[config.mk]
export PLATFORM = ihp-sg13g2
export DESIGN_NAME = addr_router
export DESIGN_NICKNAME = d
export VERILOG_FILES = /design/src/rtl/addr_router.sv
export SDC_FILE = /design/constraint.sdc
export NUM_CORES = 1
export LEC_CHECK = 0
export BUFFER_PORTS_ARGS = -buffer_cell sg13g2_buf_2
export CORE_MARGIN = 35
export CORE_UTILIZATION = 40
export DETAILED_ROUTE_END_ITERATION = 10
export SLEW_MARGIN = 20
export SYNTH_ARGS = -nofsm -noshare
export SYNTH_HDL_FRONTEND = slang
export SYNTH_SLANG_ARGS = --single-unit
[constraint.sdc]
create_clock -name clk -period 1.4 [get_ports clk]
set_input_delay 0.14 -clock clk [delete_from_list [all_inputs] [get_ports clk]]
set_output_delay 0.14 -clock clk [all_outputs]
set_load 0.02 [all_outputs]
[src/rtl/addr_router.sv]
// Address router: decodes a single master request onto one of N_SLV slave
// channels, waits for the slave's ready (bounded), and returns a one-cycle
// ready pulse with read data or an error flag.
module addr_router #(
   parameter int unsigned ADDR_W  = 32,
   parameter int unsigned DATA_W  = 32,
   parameter int unsigned N_SLV   = 2,
   parameter int unsigned SLV_AW  = 10,
   parameter logic [N_SLV*ADDR_W-1:0] BASE = 64'h0000_0000_0000_FF00,
   parameter logic [N_SLV*ADDR_W-1:0] MASK = 64'hFFFF_FC00_FFFF_FF00,
   parameter int unsigned TIMEOUT = 15
) (
   input  logic                      clk,
   input  logic                      rst,
   input  logic [ADDR_W-1:0]         addr,
   input  logic [DATA_W-1:0]         wdata,
   input  logic                      read,
   input  logic                      write,
   output logic [DATA_W-1:0]         rdata,
   output logic                      ready,
   output logic                      err,
   output logic [ADDR_W-1:0]         err_addr,
   output logic [N_SLV*SLV_AW-1:0]   s_addr,
   output logic [N_SLV*DATA_W-1:0]   s_wdata,
   input  logic [N_SLV*DATA_W-1:0]   s_rdata,
   output logic [N_SLV-1:0]          s_read,
   output logic [N_SLV-1:0]          s_write,
   input  logic [N_SLV-1:0]          s_ready
);

   localparam int unsigned CH_W  = (N_SLV > 1) ? $clog2(N_SLV) : 1;
   localparam int unsigned CNT_W = (TIMEOUT > 0) ? $clog2(TIMEOUT + 1) : 1;

   typedef enum logic [1:0] {IDLE, ACCESS, RESP, RELEASE} state_t;

   state_t              state, state_nxt;
   logic                armed, armed_d;
   logic [CNT_W-1:0]    cnt, cnt_d;
   logic [ADDR_W-1:0]   lat_addr, lat_addr_d;
   logic [DATA_W-1:0]   lat_wdata, lat_wdata_d;
   logic                lat_wr, lat_wr_d;
   logic [CH_W-1:0]     lat_ch, lat_ch_d;
   logic [DATA_W-1:0]   rdata_d;
   logic                ready_d, err_d;
   logic [ADDR_W-1:0]   err_addr_d;
   logic [N_SLV*SLV_AW-1:0] s_addr_d;
   logic [N_SLV*DATA_W-1:0] s_wdata_d;
   logic [N_SLV-1:0]    s_read_d, s_write_d;

   logic                dec_hit_c;
   logic [CH_W-1:0]     dec_ch_c;
   logic                accept_c, sel_ready_c, cnt_last_c, quiet_c;
   logic [DATA_W-1:0]   sel_rdata_c;
   logic                str_en_c, str_wr_c;
   logic [CH_W-1:0]     str_ch_c;
   logic [ADDR_W-1:0]   str_addr_c;
   logic [DATA_W-1:0]   str_wdata_c;

   // Address decode: scan high to low so the lowest matching index wins
   always_comb begin
      dec_hit_c = 1'b0;
      dec_ch_c  = '0;
      for (int i = int'(N_SLV) - 1; i >= 0; i--) begin
         if ((addr & MASK[i*ADDR_W +: ADDR_W]) == BASE[i*ADDR_W +: ADDR_W]) begin
            dec_hit_c = 1'b1;
            dec_ch_c  = CH_W'(i);
         end
      end
   end

   assign accept_c    = (state == IDLE) && armed && (read || write);
   assign quiet_c     = !read && !write;
   assign sel_ready_c = s_ready[lat_ch];
   assign sel_rdata_c = s_rdata[lat_ch*DATA_W +: DATA_W];
   assign cnt_last_c  = (32'(cnt) + 32'd1) >= TIMEOUT;

   // State register
   always_ff @(posedge clk) begin
      if (rst) state <= IDLE;
      else     state <= state_nxt;
   end

   // Next-state logic
   always_comb begin
      state_nxt = state;
      case (state)
         IDLE:    if (accept_c) state_nxt = dec_hit_c ? ACCESS : RESP;
         ACCESS:  if (sel_ready_c || cnt_last_c) state_nxt = RESP;
         RESP:    state_nxt = RELEASE;
         RELEASE: state_nxt = IDLE;
         default: state_nxt = IDLE;
      endcase
   end

   // Output/datapath next values; strobes are driven only while heading into ACCESS
   always_comb begin
      armed_d     = armed;
      cnt_d       = cnt;
      lat_addr_d  = lat_addr;
      lat_wdata_d = lat_wdata;
      lat_wr_d    = lat_wr;
      lat_ch_d    = lat_ch;
      rdata_d     = rdata;
      ready_d     = 1'b0;
      err_d       = 1'b0;
      err_addr_d  = err_addr;
      str_en_c    = 1'b0;
      str_wr_c    = lat_wr;
      str_ch_c    = lat_ch;
      str_addr_c  = lat_addr;
      str_wdata_c = lat_wdata;
      case (state)
         IDLE: begin
            if (quiet_c) armed_d = 1'b1;
            if (accept_c) begin
               lat_addr_d  = addr;
               lat_wdata_d = wdata;
               lat_wr_d    = write;
               lat_ch_d    = dec_ch_c;
               cnt_d       = '0;
               if (dec_hit_c) begin
                  str_en_c    = 1'b1;
                  str_wr_c    = write;
                  str_ch_c    = dec_ch_c;
                  str_addr_c  = addr;
                  str_wdata_c = wdata;
               end else begin
                  ready_d    = 1'b1;
                  err_d      = 1'b1;
                  rdata_d    = '0;
                  err_addr_d = addr;
               end
            end
         end
         ACCESS: begin
            if (sel_ready_c) begin
               ready_d = 1'b1;
               rdata_d = lat_wr ? '0 : sel_rdata_c;
            end else if (cnt_last_c) begin
               ready_d    = 1'b1;
               err_d      = 1'b1;
               rdata_d    = '0;
               err_addr_d = lat_addr;
            end else begin
               cnt_d    = cnt + CNT_W'(1);
               str_en_c = 1'b1;
            end
         end
         RESP:    armed_d = 1'b0;
         RELEASE: if (quiet_c) armed_d = 1'b1;
         default: ;
      endcase

      s_read_d  = '0;
      s_write_d = '0;
      s_addr_d  = '0;
      s_wdata_d = '0;
      for (int i = 0; i < int'(N_SLV); i++) begin
         if (str_en_c && (str_ch_c == CH_W'(i))) begin
            s_read_d[i]                  = !str_wr_c;
            s_write_d[i]                 = str_wr_c;
            s_addr_d[i*SLV_AW +: SLV_AW] = str_addr_c[SLV_AW-1:0];
            s_wdata_d[i*DATA_W +: DATA_W] = str_wdata_c;
         end
      end
   end

   // Registered outputs and request latches
   always_ff @(posedge clk) begin
      if (rst) begin
         armed     <= 1'b1;
         cnt       <= '0;
         lat_addr  <= '0;
         lat_wdata <= '0;
         lat_wr    <= 1'b0;
         lat_ch    <= '0;
         rdata     <= '0;
         ready     <= 1'b0;
         err       <= 1'b0;
         err_addr  <= '0;
         s_read    <= '0;
         s_write   <= '0;
         s_addr    <= '0;
         s_wdata   <= '0;
      end else begin
         armed     <= armed_d;
         cnt       <= cnt_d;
         lat_addr  <= lat_addr_d;
         lat_wdata <= lat_wdata_d;
         lat_wr    <= lat_wr_d;
         lat_ch    <= lat_ch_d;
         rdata     <= rdata_d;
         ready     <= ready_d;
         err       <= err_d;
         err_addr  <= err_addr_d;
         s_read    <= s_read_d;
         s_write   <= s_write_d;
         s_addr    <= s_addr_d;
         s_wdata   <= s_wdata_d;
      end
   end

endmodule

# --- Word level (Yosys, flattened, before mapping) ---
# Index checks and enable logic that the tools add are counted.
totals:
  register_bits: 227
  out_inout_bits: 154
classes:
  n_reduce_logical: 23
  n_addsub: 2
  n_lt_le_gt_ge: 2
  n_mux: 50
  bitwise: 3
  n_eq_ne: 12
  shifts: 1
op_table:
  columns: ["op", "n"]
  rows:
  - ["2-to-1 mux 32 bit", 12]
  - ["case mux 32 bit (2 select lines)", 2]
  - ["variable part select 64 x 7 -> 32 bit", 1]
  - ["logical NOT 32 bit", 1]
  - ["2-to-1 mux 10 bit", 3]
  - ["equality test 24 x 8 -> 1 bit (second input constant)", 1]
  - ["2-to-1 mux 1 bit", 21]
  - ["2-to-1 mux 4 bit", 3]
  - ["!= test 2 bit (second input constant)", 6]
  - ["case mux 1 bit (2 select lines)", 4]
  - ["case mux 2 bit (4 select lines)", 1]
  - ["case mux 4 bit (2 select lines)", 1]
  - ["AND reduction 4 bit", 2]
  - ["2-to-1 mux 2 bit", 3]
  - ["AND reduction 2 bit", 3]
  - ["OR reduction 2 bit", 3]
  - ["adder 4 x 1 -> 5 bit (second input constant)", 1]
  - [">= comparator 5 x 4 -> 1 bit (second input constant)", 1]
  - ["logical AND 1 bit", 5]
  - ["AND reduction 5 bit", 1]
  - ["adder 4 x 1 -> 4 bit (second input constant)", 1]
  - ["equality test 2 bit (second input constant)", 2]
  - ["nonzero test 2 bit", 2]
  - ["logical NOT 1 bit", 3]
  - ["7 further kinds", 10]

# --- Longest topological paths before layout ---
# Gate-level depths: netlist (run 1).
depth:
  word_depth: 10
  depth_mapped: 9
  ltp_nobuf: 5

# --- Least setup slack after synthesis (run 1) ---
# OpenSTA, ideal clock, no wires.
synth_path:
  kind: "reg-to-reg"
  from: "register armed"
  to: "register s_wdata[36]"
  path_buffers: 3
  required_ns: 1.283
  setup_time_ns: 0.117
  arrival_ns: 1.069
  period_less_slack_ns: 1.186
  stages_incl_launch_ff: 9
  slack_ns: 0.214
  cell_sequence: "dfrbpq_1 > inv_1 > or4_1 > buf_1 > nor3_2 > buf_8 > buf_8 > mux2_1 > and2_1"
synth_between:
  elab_chain_cells: 7
  word_cells_on_any_way: 11
  cone_classes: "mux: 6; bitwise: 1; reduce/logical: 4"
synth_rtl:
  columns: ["item", "line_no", "rtl"]
  rows:
  - ["start: declaration", "37", "logic armed, armed_d;"]
  - ["start signal: assignment", "186", "armed <= armed_d;"]
  - ["logical AND 1 bit (*) (2 in a row)", "71", "assign accept_c = (state == IDLE) && armed && (read || write);"]
  - ["2-to-1 mux 1 bit", "115", "if (accept_c) begin"]
  - ["case mux 1 bit (2 select lines) or 2-to-1 mux 1 bit (tied branches)", "112", "case (state)"]
  - ["logical AND 1 bit", "159", "if (str_en_c && (str_ch_c == CH_W'(i))) begin"]
  - ["NOT 1 bit (no source line)", null, null]
  - ["OR reduction 2 bit (no source line)", null, null]
  - ["end signal: assignment", "199", "s_wdata <= s_wdata_d;"]
  - ["end: declaration", "24", "output logic [N_SLV*DATA_W-1:0] s_wdata,"]
# Mark *: on every way between the ends. The rest lies on a longest branch, timed or not.
# A chain may end at the register's enable or synchronous reset.

# --- Worst setup path in the final report (run 1) ---
layout_path:
  from: "register state[0]"
  to: "register cnt[3]"
layout_between:
  elab_chain_cells: 5
  word_cells_on_any_way: 10
  cone_classes: "eq/ne: 4; mux: 1; reduce/logical: 5"
layout_rtl:
  columns: ["item", "line_no", "rtl"]
  rows:
  - ["start: declaration", "36", "state_t state, state_nxt;"]
  - ["start signal: assignment", "80", "else state <= state_nxt;"]
  - ["logical NOT 2 bit", "71, 112", null]
  - ["logical AND 1 bit (2 in a row)", "71", null]
  - ["!= test 2 bit (no source line)", null, null]
  - ["AND reduction 4 bit (no source line)", null, null]
  - ["end signal: assignment", "187", "cnt <= cnt_d;"]
  - ["end: declaration", "38", "logic [CNT_W-1:0] cnt, cnt_d;"]
# Several ways; a longest one is shown, not always the timed one.

==> results of run 1 <==
sequential cells by signal, indices dropped and copies added (netlist names):
name and flops:
s_wdata 64, err_addr 32, lat_addr 32, lat_wdata 32, rdata 32, s_addr 20, cnt 4, s_read 2
s_write 2, state 2, armed 1, err 1, lat_ch 1, lat_wr 1, ready 1
cells by family after synthesis:
logic type	after synthesis
buf+inv	118
compound gates	177
flops	227
mux	76
simple gates	394
other cells	1
xor+xnor	2
timing repair:
| action | 4_1_cts | 5_1_grt |
|---|---|---|
| resized for setup | 0 | 8 |
| pin swaps | 1 | 3 |
| hold buffers | 1 | 1 |
| endpoints found under the setup margin | 46 | 132 |
| setup buffers | 2 | 7 |
| endpoints found under the hold margin | 1 | 1 |
worst min-delay path, cell delays in order:
cell and delay (ns):
buf_2 0.06, nand2_1 0.03, a21oi_1 0.05
cell type report:
| class | count | area (sq um) | area share [%] |
|---|---|---|---|
| clock buffers | 42 | 1710 | 6.65 |
| repair buffers | 454 | 4450 | 17.3 |
| flip-flops and latches | 227 | 11100 | 43.3 |
| tie cells | 227 | 1650 | 6.41 |
| multi-input cells | 649 | 6570 | 25.6 |
| inverters | 37 | 201 | 0.784 |
power groups by stage:
stage | clock network, mW | registers (mW) | logic, mW
floorplan | 0 | 9.53 | 0.867
global placement | 0 | 9.45 | 1.50
detailed placement | 0 | 9.46 | 1.52
CTS | 5.92 | 9.39 | 1.54
global route | 6.14 | 9.42 | 1.72
finish | 5.83 | 9.39 | 1.54
layer usage:
| layer | share of wire [%] | track usage (%) |
|---|---|---|
| Metal5 | 0 | 0 |
| Metal4 | 0.90 | 0 |
| Metal3 | 40 | 10.5 |
| Metal2 | 59 | 18.8 |
layout by cell type, fill, tap and decap left out, drive strengths merged:
master / count
buf: 494
dfrbpq: 227
tiehi: 227
nand2: 166
and2: 121
a21oi: 105
mux2: 76
nor2: 41
inv: 37
o21ai: 37
a221oi: 34
nor2b: 33
nor4: 7
nor3: 7
nand3: 4
and3: 3
and4: 3
nand2b: 3
nand4: 2
or4: 2
nand3b: 2
dlygate4sd3: 2
a22oi: 1
xor2: 1
xnor2: 1
worst paths after layout:
path / start / to / slack (ns)
worst max-delay path: state[0] / cnt[3] / 0.09
worst min-delay path: wdata[16] / lat_wdata[16] / 0.03
worst max register to register: state[0] / cnt[3] / 0.09
worst min register to register: lat_addr[23] / lat_addr[23] / 0.29
==> results.ini, run 1 <==
[status]
run_status = finished, final reports clean

[drt]
wl_per_cell_um = 28.0
drcViolationCount = 0
metal2_length_mm = 27.0
detailroute.via_count = 8140
ant_nets = 0
dr_wl_metal3_mm = 18.4
routed_wl_mm = 45.9
vias_per_cell = 4.98
drt_pass1_iterations = 4
drt-initial-drc-count = 306
dr_wl_metal4_um = 413

[placement]
post-dp-hpwl_mm = 38.0
routabilityCongestion = 0.557
dpl_cell_area_sq_um = 23900
numPortBuffers = 287
preCtsSetupSlack_ns = -0.168
post-place-cells = 1583

[pwr]
power.static_leakage_nw = 1440
netSwitchingPower_mw = 2.94
seq_pwr_share_pct = 56.0
power_mw = 16.8
cell_internal_pwr_mw = 13.8
p_clk_share_pct = 34.8
vdd_drop_max_mv = 8.35
p_sw_share_pct = 17.5
comb_power_share_pct = 9.2
power_per_cell_area_nw_per_um2 = 652

[timing]
setup_slack_ns = 0.0909
worst_clock_skew_ns = 0.00843
setup-tns-final_ns = 0
final.period_utilization_pct = 93.5
endpoints_failing_hold = 0
setup-violations-final = 0
min_period_ns = 1.31
final.hold.worst_slack_ns = 0.0316
max-slew-margin-rel_pct = 90.5
achievable-frequency_mhz = 764
max_fanout_violation_count = 0
finalMaxSlewViolations = 0
worstMarginPinSlew_ns = 0.237

[synth]
synth_compound_gate_area_share_pct = 9.46
synth-xor-area-share_pct = 0.153
synth_mux_area_share_pct = 7.27
most_used_flip_flop_cell_after_synthesis = dfrbpq_1
syn_area_per_cell_sq_um = 19.1
seq_area_frac_synth_pct = 58.7
netlist-cell-type-count = 32
yosysTopAreaCellShare_pct = 58.7
synth_warnings = 1
syn-instance-count = 995
ys_seq_elements = 227
netlist.top_cell.by_area = dfrbpq_1
synth_area_leaders = dfrbpq_1 59%, mux2_1 7.3%, nand2_1 6.4%, and2_1 5.8%, a21oi_1 5.0%
synthTopCellsByCount = 227 x dfrbpq_1, 166 x nand2_1, 121 x and2_1
synth_most_common_cell = dfrbpq_1
area_fraction_in_and_or_nand_and_nor_cells_after_synthesis_pct = 17.7
combinational_family_with_the_most_area_after_synthesis = simple AND/OR/NAND/NOR gates
syn-cell-area_sq_um = 19000

[cts]
cts_buffers = 38
clock_tree.root_cell = buf_8
clockBufferDepth = 3
cts.sinks = 227
worstSkewPairLatency_ns = 0.29
cts_tree = done
clkTransAtPathRegs_ns = 0.03
cts_htree_levels = 3

[setup_path]
cell_repeated_most_along_the_worst_path = buf_1
wp_depth = 8
worstSetupEndpointType = register
timing.critical_path.arrival_ns = 1.46
cp_max_fo = 6
critical-path-top-delay-family = simple AND/OR/NAND/NOR gates
crit_path_cell_trace = buf_1 > nand2b_2 > buf_1 > buf_1 > nor3_1 > and2_1 > a21oi_1 > nor3_1
worstPathRequired_ns = 1.55
timing.critical_path.buf_inv = 3
worst_path_max_delay_cell = dfrbpq_1
critPathLaunchType = register
timing.critical_path.slowest_cell_delay_ns = 0.23
worst-setup-path-type = register to register
r2r_cells = 8

[finish]
fillerInstances = 2507
utilization_pct = 55.8
num-nets-final = 1768
finish.instance_area_sq_um = 25700
antenna-diode-count = 0
signed_area_change_from_the_synthesized_netlist_to_the_final_layout_pct = 35.5
layout-drive-gt1-share_pct = 24.3
final_cell_count_no_fill = 1636

[global_route]
grt_antenna_before_repair = 0
grt_overflow = 0
grt_first_pass_wirelength_mm = 66.3
gr-usage-all-layers_pct = 7.12
grt_pass1_vias = 8800
grt_start_max_net_pins = 9

[floorplanning]
die_w_um = 288
core.rowCount = 56
core_sq_um = 46000
die_height_um = 288
floorplan.tapcells = 0
full_die_area_sq_um = 82800
initial_utilization_pct = 41.2
ioPinCount = 288

[min_path]
hold_path.class = input pin to register
holdPathStages = 3

[job]
max_cap_viol_count = 0

Note: power is estimated with default switching activity, not from simulation.
==> run 2, diff against run 1 <==
--- a/config.mk
+++ b/config.mk
@@ -7,8 +7,10 @@
 export LEC_CHECK = 0
 export BUFFER_PORTS_ARGS = -buffer_cell sg13g2_buf_2
 export CORE_MARGIN = 35
-export CORE_UTILIZATION = 40
+export CORE_UTILIZATION = 45
 export DETAILED_ROUTE_END_ITERATION = 10
+export PLACE_DENSITY = 0.7
+export RECOVER_POWER = 25
 export SLEW_MARGIN = 20
 export SYNTH_ARGS = -nofsm -noshare
 export SYNTH_HDL_FRONTEND = slang
==> run 2 against run 1 <==
First-iteration DRC count up 25%. Critical path type unchanged. Via count grew 1.9%. Combinational power about the same. Largest power group unchanged.
==> results.ini, run 2 (synthesized netlist as in run 1, its figures left out) <==
[status]
run_status = finished, final reports clean  ; unchanged

[pwr]
p_sw_share_pct = 17.6  ; was 17.5%
netSwitchingPower_mw = 2.94  ; about the same
power_per_cell_area_nw_per_um2 = 658  ; was 652 nW/um^2
vdd_drop_max_mv = 16.4  ; was 8.35 mV
power.static_leakage_nw = 1130  ; was 1440 nW
seq_pwr_share_pct = 56.0  ; about the same
comb_power_share_pct = 9.3  ; was 9.2%
p_clk_share_pct = 34.8  ; about the same
cell_internal_pwr_mw = 13.8  ; about the same
power_mw = 16.8  ; about the same

[setup_path]
worstSetupEndpointType = register  ; unchanged
r2r-start = state[1]  ; was state[0]
timing.critical_path.slowest_cell_delay_ns = 0.28  ; was 0.23 ns
worst-setup-path-type = register to register  ; unchanged
r2r_cells = 7  ; was 8
worstPathRequired_ns = 1.57  ; was 1.55 ns
timing.critical_path.buf_inv = 3  ; unchanged
worst_path_max_delay_cell = or4_1  ; was dfrbpq_1
cp_max_fo = 8  ; was 6
cell_repeated_most_along_the_worst_path = buf_8  ; was buf_1
regToRegSetupSlack_ns = 0.08  ; was 0.09 ns
critPathLaunchType = register  ; unchanged
crit_path_cell_trace = or4_1 > nor3_2 > buf_8 > buf_8 > buf_8 > mux2_1 > and2_1  ; was buf_1 > nand2b_2 > buf_1 > buf_1 > nor3_1 > and2_1 > a21oi_1 > nor3_1
timing.critical_path.arrival_ns = 1.49  ; was 1.46 ns
critical_path.reg2reg.endpoint = s_addr[11]  ; was cnt[3]
critical-path-top-delay-family = simple AND/OR/NAND/NOR gates  ; unchanged

[finish]
fillerInstances = 2139  ; was 2,507
num-nets-final = 1766  ; was 1,768
final_cell_count_no_fill = 1634  ; was 1,636
layout.cells.most_common = tiehi  ; was buf_2
antenna-diode-count = 0  ; unchanged
multiInputGateArea_sq_um = 6570  ; about the same
top_library_cells_by_usage_in_the_layout_fill_and_taps_aside = 227 x tiehi, 226 x dfrbpq_1, 222 x buf_2  ; was 310 x buf_2, 227 x dfrbpq_1, 227 x tiehi
flip_flop_count_of_the_largest_register_after_layout = 64  ; unchanged
ff_latch_area_sq_um = 11100  ; about the same
finish.instance_area_sq_um = 25500  ; was 25,700 sq um
signed_area_change_from_the_synthesized_netlist_to_the_final_layout_pct = 34.5  ; was 35.5%
regMostFlops = s_wdata  ; unchanged
layout-drive-gt1-share_pct = 19.3  ; was 24.3%

[timing]
setup-violations-final = 0  ; unchanged
finalMaxSlewViolations = 0  ; unchanged
achievable-frequency_mhz = 758  ; was 764 MHz
max_fanout_violation_count = 0  ; unchanged
final.period_utilization_pct = 94.2  ; was 93.5%
min_period_ns = 1.32  ; was 1.31 ns
worstMarginPinSlew_ns = 0.216  ; was 0.237 ns
max-slew-margin-rel_pct = 91.4  ; was 90.5%
endpoints_failing_hold = 0  ; unchanged
worst_clock_skew_ns = 0.00857  ; was 0.00843 ns

[min_path]
hold_path.class = input pin to register  ; unchanged
holdPathStages = 3  ; unchanged
min-delay-start = wdata[29]  ; was wdata[16]
holdPathEnd = lat_wdata[29]  ; was lat_wdata[16]

[floorplanning]
core_sq_um = 41100  ; was 46,000 sq um
core.rowCount = 53  ; was 56
initial_utilization_pct = 46.2  ; was 41.2%
full_die_area_sq_um = 75800  ; was 82,800 sq um
floorplan.tapcells = 0  ; unchanged
die_height_um = 275  ; was 288 um
ioPinCount = 288  ; unchanged
die_w_um = 275  ; was 288 um

[placement]
numPortBuffers = 287  ; unchanged
post-place-cells = 1586  ; was 1,583
post-dp-hpwl_mm = 38.0  ; about the same
routabilityCongestion = 0.598  ; was 0.557
dpl_cell_area_sq_um = 23800  ; was 23,900 sq um

[drt]
drcViolationCount = 0  ; unchanged
vias_per_cell = 5.08  ; was 4.98
ant_nets = 0  ; unchanged
routed_wl_mm = 45.7  ; was 45.9 mm
wl_per_cell_um = 27.9  ; was 28.0 um
dr_wl_metal3_mm = 19.0  ; was 18.4 mm
metal2_length_mm = 26.1  ; was 27.0 mm
drt_pass1_iterations = 4  ; unchanged
drt-initial-drc-count = 383  ; was 306
detailroute.via_count = 8294  ; was 8,140
dr_wl_metal4_um = 530  ; was 413 um

[global_route]
gr-usage-all-layers_pct = 7.72  ; was 7.12%
grt_start_max_net_pins = 9  ; unchanged
grt_overflow = 0  ; unchanged
grt_pass1_vias = 8506  ; was 8,800
grt_first_pass_wirelength_mm = 66.2  ; was 66.3 mm
grt_antenna_before_repair = 0  ; unchanged

[job]
max_cap_viol_count = 0  ; unchanged

[cts]
cts_htree_levels = 3  ; unchanged
clockBufferDepth = 3  ; unchanged
worstSkewPairLatency_ns = 0.29  ; about the same
cts_buffers = 38  ; unchanged
cts.sinks = 227  ; unchanged
clock_tree.root_cell = buf_8  ; unchanged
cts_tree = done  ; unchanged
clkTransAtPathRegs_ns = 0.03  ; about the same

[run 2: cell count changes in the layout (fill, tap and decap cells not counted), moves of 2 or more]
cell,change
buf_1,+81
buf_16,-2
buf_2,-88
buf_4,+7
[run 2: how the worst max path moves through the flow]
stage                     startpoint            to  cells after the start
final                       state[1]    s_addr[11]                      7
after global routing           armed   s_wdata[16]                      8
after CTS                   state[1]  lat_wdata[9]                      6
after detailed placement    addr[18]   s_wdata[17]                      8
after global placement      addr[18]   s_wdata[17]                      8
after floorplan             addr[18]    s_wdata[3]                      7
[run 2: area by class of cell]
type	instances	area share, %
Sequential cell	227	43.6
Inverter	37	0.790
Multi-Input combinational cell	649	25.8
Clock buffer	42	6.70
Timing Repair Buffer	452	16.6
Tie cell	227	6.46
[run 2: tightest hold or removal path: stages]
cell and delay, ns:
buf_2 0.06, nand2_1 0.03, a21oi_1 0.05
[run 2: metrics by stage]
stage               setup TNS, ns  worst slack [ns]  hold WS [ns]  utilization (%)
detailed placement         -12.07            -0.167         0.289             58.0
CTS                             0           0.00458       0.00498             62.2
global placement            -5.74            -0.100         0.284             58.0
floorplan                       0             0.214         0.246                -
global route             -0.00503          -0.00503      0.000383             62.1
finish                          0            0.0816        0.0310             62.1
[run 2: power groups by stage]
stage	sequential (mW)	clock [mW]	combinational, mW
3_3_place_gp	9.45	0	1.51
6_report	9.39	5.83	1.55
2_1_floorplan	9.53	0	0.867
3_5_place_dp	9.46	0	1.53
4_1_cts	9.39	5.90	1.55
5_1_grt	9.41	6.13	1.73
[run 2: layer usage]
metal	GRT usage, %	part of all wire [%]	vias up
Metal5	0	0	-
Metal2	20.1	57	3656
Metal1	-	-	4542
Metal4	0	1.2	0
Metal3	11.6	42	96
[run 2: timing repair]
action / 4_1_cts / 5_1_grt
hold endpoints to repair: 0 / 3
pin swaps: 0 / 5
setup buffers: 0 / 3
resized for setup: 2 / 19
endpoints found under the setup margin: 17 / 149
hold buffers: 0 / 3
==> run 3, diff against run 2 <==
--- a/config.mk
+++ b/config.mk
@@ -11,6 +11,7 @@
 export DETAILED_ROUTE_END_ITERATION = 10
 export PLACE_DENSITY = 0.7
 export RECOVER_POWER = 25
+export REMOVE_ABC_BUFFERS = 1
 export SLEW_MARGIN = 20
 export SYNTH_ARGS = -nofsm -noshare
 export SYNTH_HDL_FRONTEND = slang
==> run 3 against run 2 <==
Worst hold slack got worse by 0.00066 ns. Largest power group unchanged. Non-clock buffer count up 2. Critical path depth is 1 higher. Combinational power about the same. Clock skew shrank 0.00060 ns. Flip-flop and latch count is the same. Clock power about the same. Largest cell class unchanged. Cell area is 0.34% lower. Die area did not move. Total power is 0.11% higher. Register-to-register slack is essentially flat. Highest routed layer unchanged.
==> results.ini, run 3 (synthesized netlist as in run 1, its figures left out) <==
[timing]
setup-tns-final_ns = 0  ; unchanged
max-slew-margin-rel_pct = 91.3  ; was 91.4%
min_period_ns = 1.33  ; was 1.32 ns
endpoints_failing_hold = 0  ; unchanged
achievable-frequency_mhz = 754  ; was 758 MHz
worstMarginPinSlew_ns = 0.217  ; was 0.216 ns
max_fanout_violation_count = 0  ; unchanged
worst_clock_skew_ns = 0.00797  ; was 0.00857 ns
final.period_utilization_pct = 94.7  ; was 94.2%
setup-violations-final = 0  ; unchanged
finalMaxSlewViolations = 0  ; unchanged

[finish]
flip_flop_count_of_the_largest_register_after_layout = 64  ; unchanged
signed_area_change_from_the_synthesized_netlist_to_the_final_layout_pct = 34.0  ; was 34.5%
antenna-diode-count = 0  ; unchanged
fillerInstances = 2118  ; was 2,139
multiInputGateArea_sq_um = 6580  ; was 6570 sq um
regMostFlops = s_wdata  ; unchanged
layout-drive-gt1-share_pct = 18.9  ; was 19.3%
top_library_cells_by_usage_in_the_layout_fill_and_taps_aside = 227 x tiehi, 226 x dfrbpq_1, 222 x buf_2  ; unchanged
layout.cells.most_common = tiehi  ; unchanged
num-nets-final = 1768  ; was 1,766
ff_latch_area_sq_um = 11100  ; unchanged

[min_path]
holdPathStages = 3  ; unchanged
hold_path.class = input pin to register  ; unchanged

[drt]
detailroute.via_count = 8356  ; was 8,294
drt-initial-drc-count = 381  ; was 383
routed_wl_mm = 46.4  ; was 45.7 mm
drcViolationCount = 0  ; unchanged
wl_per_cell_um = 28.3  ; was 27.9 um
drt_pass1_iterations = 4  ; unchanged
ant_nets = 0  ; unchanged
vias_per_cell = 5.11  ; was 5.08

[pwr]
vdd_drop_max_mv = 13.7  ; was 16.4 mV
netSwitchingPower_mw = 2.95  ; was 2.94 mW
seq_pwr_share_pct = 55.9  ; was 56.0%
power_per_cell_area_nw_per_um2 = 661  ; was 658 nW/um^2
p_sw_share_pct = 17.6  ; about the same
cell_internal_pwr_mw = 13.8  ; about the same
power_mw = 16.8  ; about the same
comb_power_share_pct = 9.4  ; was 9.3%
power.static_leakage_nw = 1140  ; was 1130 nW
p_clk_share_pct = 34.7  ; was 34.8%

[job]
max_cap_viol_count = 0  ; unchanged

[setup_path]
timing.critical_path.arrival_ns = 1.49  ; about the same
regToRegSetupSlack_ns = 0.07  ; was 0.08 ns
cp_max_fo = 7  ; was 8
crit_path_cell_trace = inv_2 > nor4_2 > buf_2 > nand3b_1 > a221oi_1 > buf_4 > buf_2 > and2_1  ; was or4_1 > nor3_2 > buf_8 > buf_8 > buf_8 > mux2_1 > and2_1
r2r_cells = 8  ; was 7
cell_repeated_most_along_the_worst_path = buf_2  ; was buf_8
worst_path_max_delay_cell = buf_4  ; was or4_1
critPathLaunchType = register  ; unchanged
timing.critical_path.slowest_cell_delay_ns = 0.20  ; was 0.28 ns
critical-path-top-delay-family = buffers and inverters  ; was simple AND/OR/NAND/NOR gates
worstSetupEndpointType = register  ; unchanged
worst-setup-path-type = register to register  ; unchanged
wp_depth = 8  ; was 7
timing.critical_path.buf_inv = 4  ; was 3
worstPathRequired_ns = 1.57  ; about the same

[placement]
numPortBuffers = 287  ; unchanged
routabilityCongestion = 0.625  ; was 0.598
post-dp-hpwl_mm = 38.3  ; was 38.0 mm

[global_route]
grt_first_pass_wirelength_mm = 67.0  ; was 66.2 mm
metal2_usage_pct = 19.0  ; was 20.1%
grt_overflow = 0  ; unchanged
grt_pass1_vias = 8725  ; was 8,506
grt_antenna_before_repair = 0  ; unchanged
grt_start_max_net_pins = 9  ; unchanged
metal3_usage_pct = 12.8  ; was 11.6%
metal4_usage_grt_pct = 0  ; unchanged
most_crowded_layer_after_global_routing = Metal2  ; unchanged
gr-usage-all-layers_pct = 7.80  ; was 7.72%

[cts]
cts_tree = done  ; unchanged
clkTransAtPathRegs_ns = 0.02  ; was 0.03 ns
cts_htree_levels = 3  ; unchanged
clock_tree.root_cell = buf_8  ; unchanged
worstSkewPairLatency_ns = 0.29  ; about the same
cts.sinks = 227  ; unchanged
cts_buffers = 38  ; unchanged
clockBufferDepth = 3  ; unchanged

[floorplanning]
floorplan.tapcells = 0  ; unchanged
initial_utilization_pct = 46.2  ; unchanged
ioPinCount = 288  ; unchanged
die_w_um = 275  ; unchanged
core.rowCount = 53  ; unchanged
core_sq_um = 41100  ; unchanged
die_height_um = 275  ; unchanged
full_die_area_sq_um = 75800  ; unchanged

[status]
run_status = finished, final reports clean  ; unchanged

-- run 3: tightest hold or removal path, cell delays in order --
cell	delay [ns]
buf_2	0.06
nand2_1	0.03
a21oi_1	0.05
-- run 3: power by group through the flow --
| stage | Combinational [mW] | Sequential (mW) | Clock (mW) |
|---|---|---|---|
| floorplan | 0.717 | 9.53 | 0 |
| finish | 1.58 | 9.39 | 5.82 |
| global placement | 1.52 | 9.45 | 0 |
| detailed placement | 1.54 | 9.46 | 0 |
| global route | 1.75 | 9.41 | 6.11 |
| CTS | 1.56 | 9.39 | 5.89 |
-- run 3: timing repair --
item                                    4_1_cts  5_1_grt
endpoints found under the setup margin       58      138
hold buffers                                  1        2
endpoints found under the hold margin         1        2
gates resized for setup                       1       17
setup buffers                                 3        4
pin swaps                                     1        3
-- run 3: per-stage QoR --
stage | util (%) | hold WS, ns | std cells | setup WS (ns) | cell area, sq um
after detailed placement | 57.7 | 0.288 | 1584 | -0.100 | 23700
after CTS | 62.0 | 0.00262 | 1630 | 0.0286 | 25500
final | 61.9 | 0.0303 | 1636 | 0.0736 | 25400
after global placement | 57.7 | 0.284 | 1584 | -0.0939 | 23700
after floorplan | - | 0.193 | 1140 | -3.07 | 19500
after global routing | 61.9 | 0.00456 | 1636 | -0.0163 | 25400
-- run 3: routing by layer --
| metal | wire length (um) | vias to the layer above |
|---|---|---|
| Metal1 | - | 4553 |
| Metal2 | 25000 | 3713 |
| Metal3 | 20900 | 90 |
| Metal4 | 426 | 0 |
| Metal5 | 0 | - |
-- run 3: area by class of cell --
class | count | area share, %
inverter | 37 | 0.800
sequential | 227 | 43.8
timing repair buffer | 454 | 16.3
tie | 227 | 6.48
clock buffer | 42 | 6.73
multi-input combinational | 649 | 25.9
-- run 3: worst paths after layout --
check / end / startpoint
worst min register to register: lat_wdata[13] / lat_wdata[13]
worst max register to register: s_wdata[12] / armed
worst max-delay path: s_wdata[12] / armed
worst min-delay path: lat_wdata[8] / wdata[8]
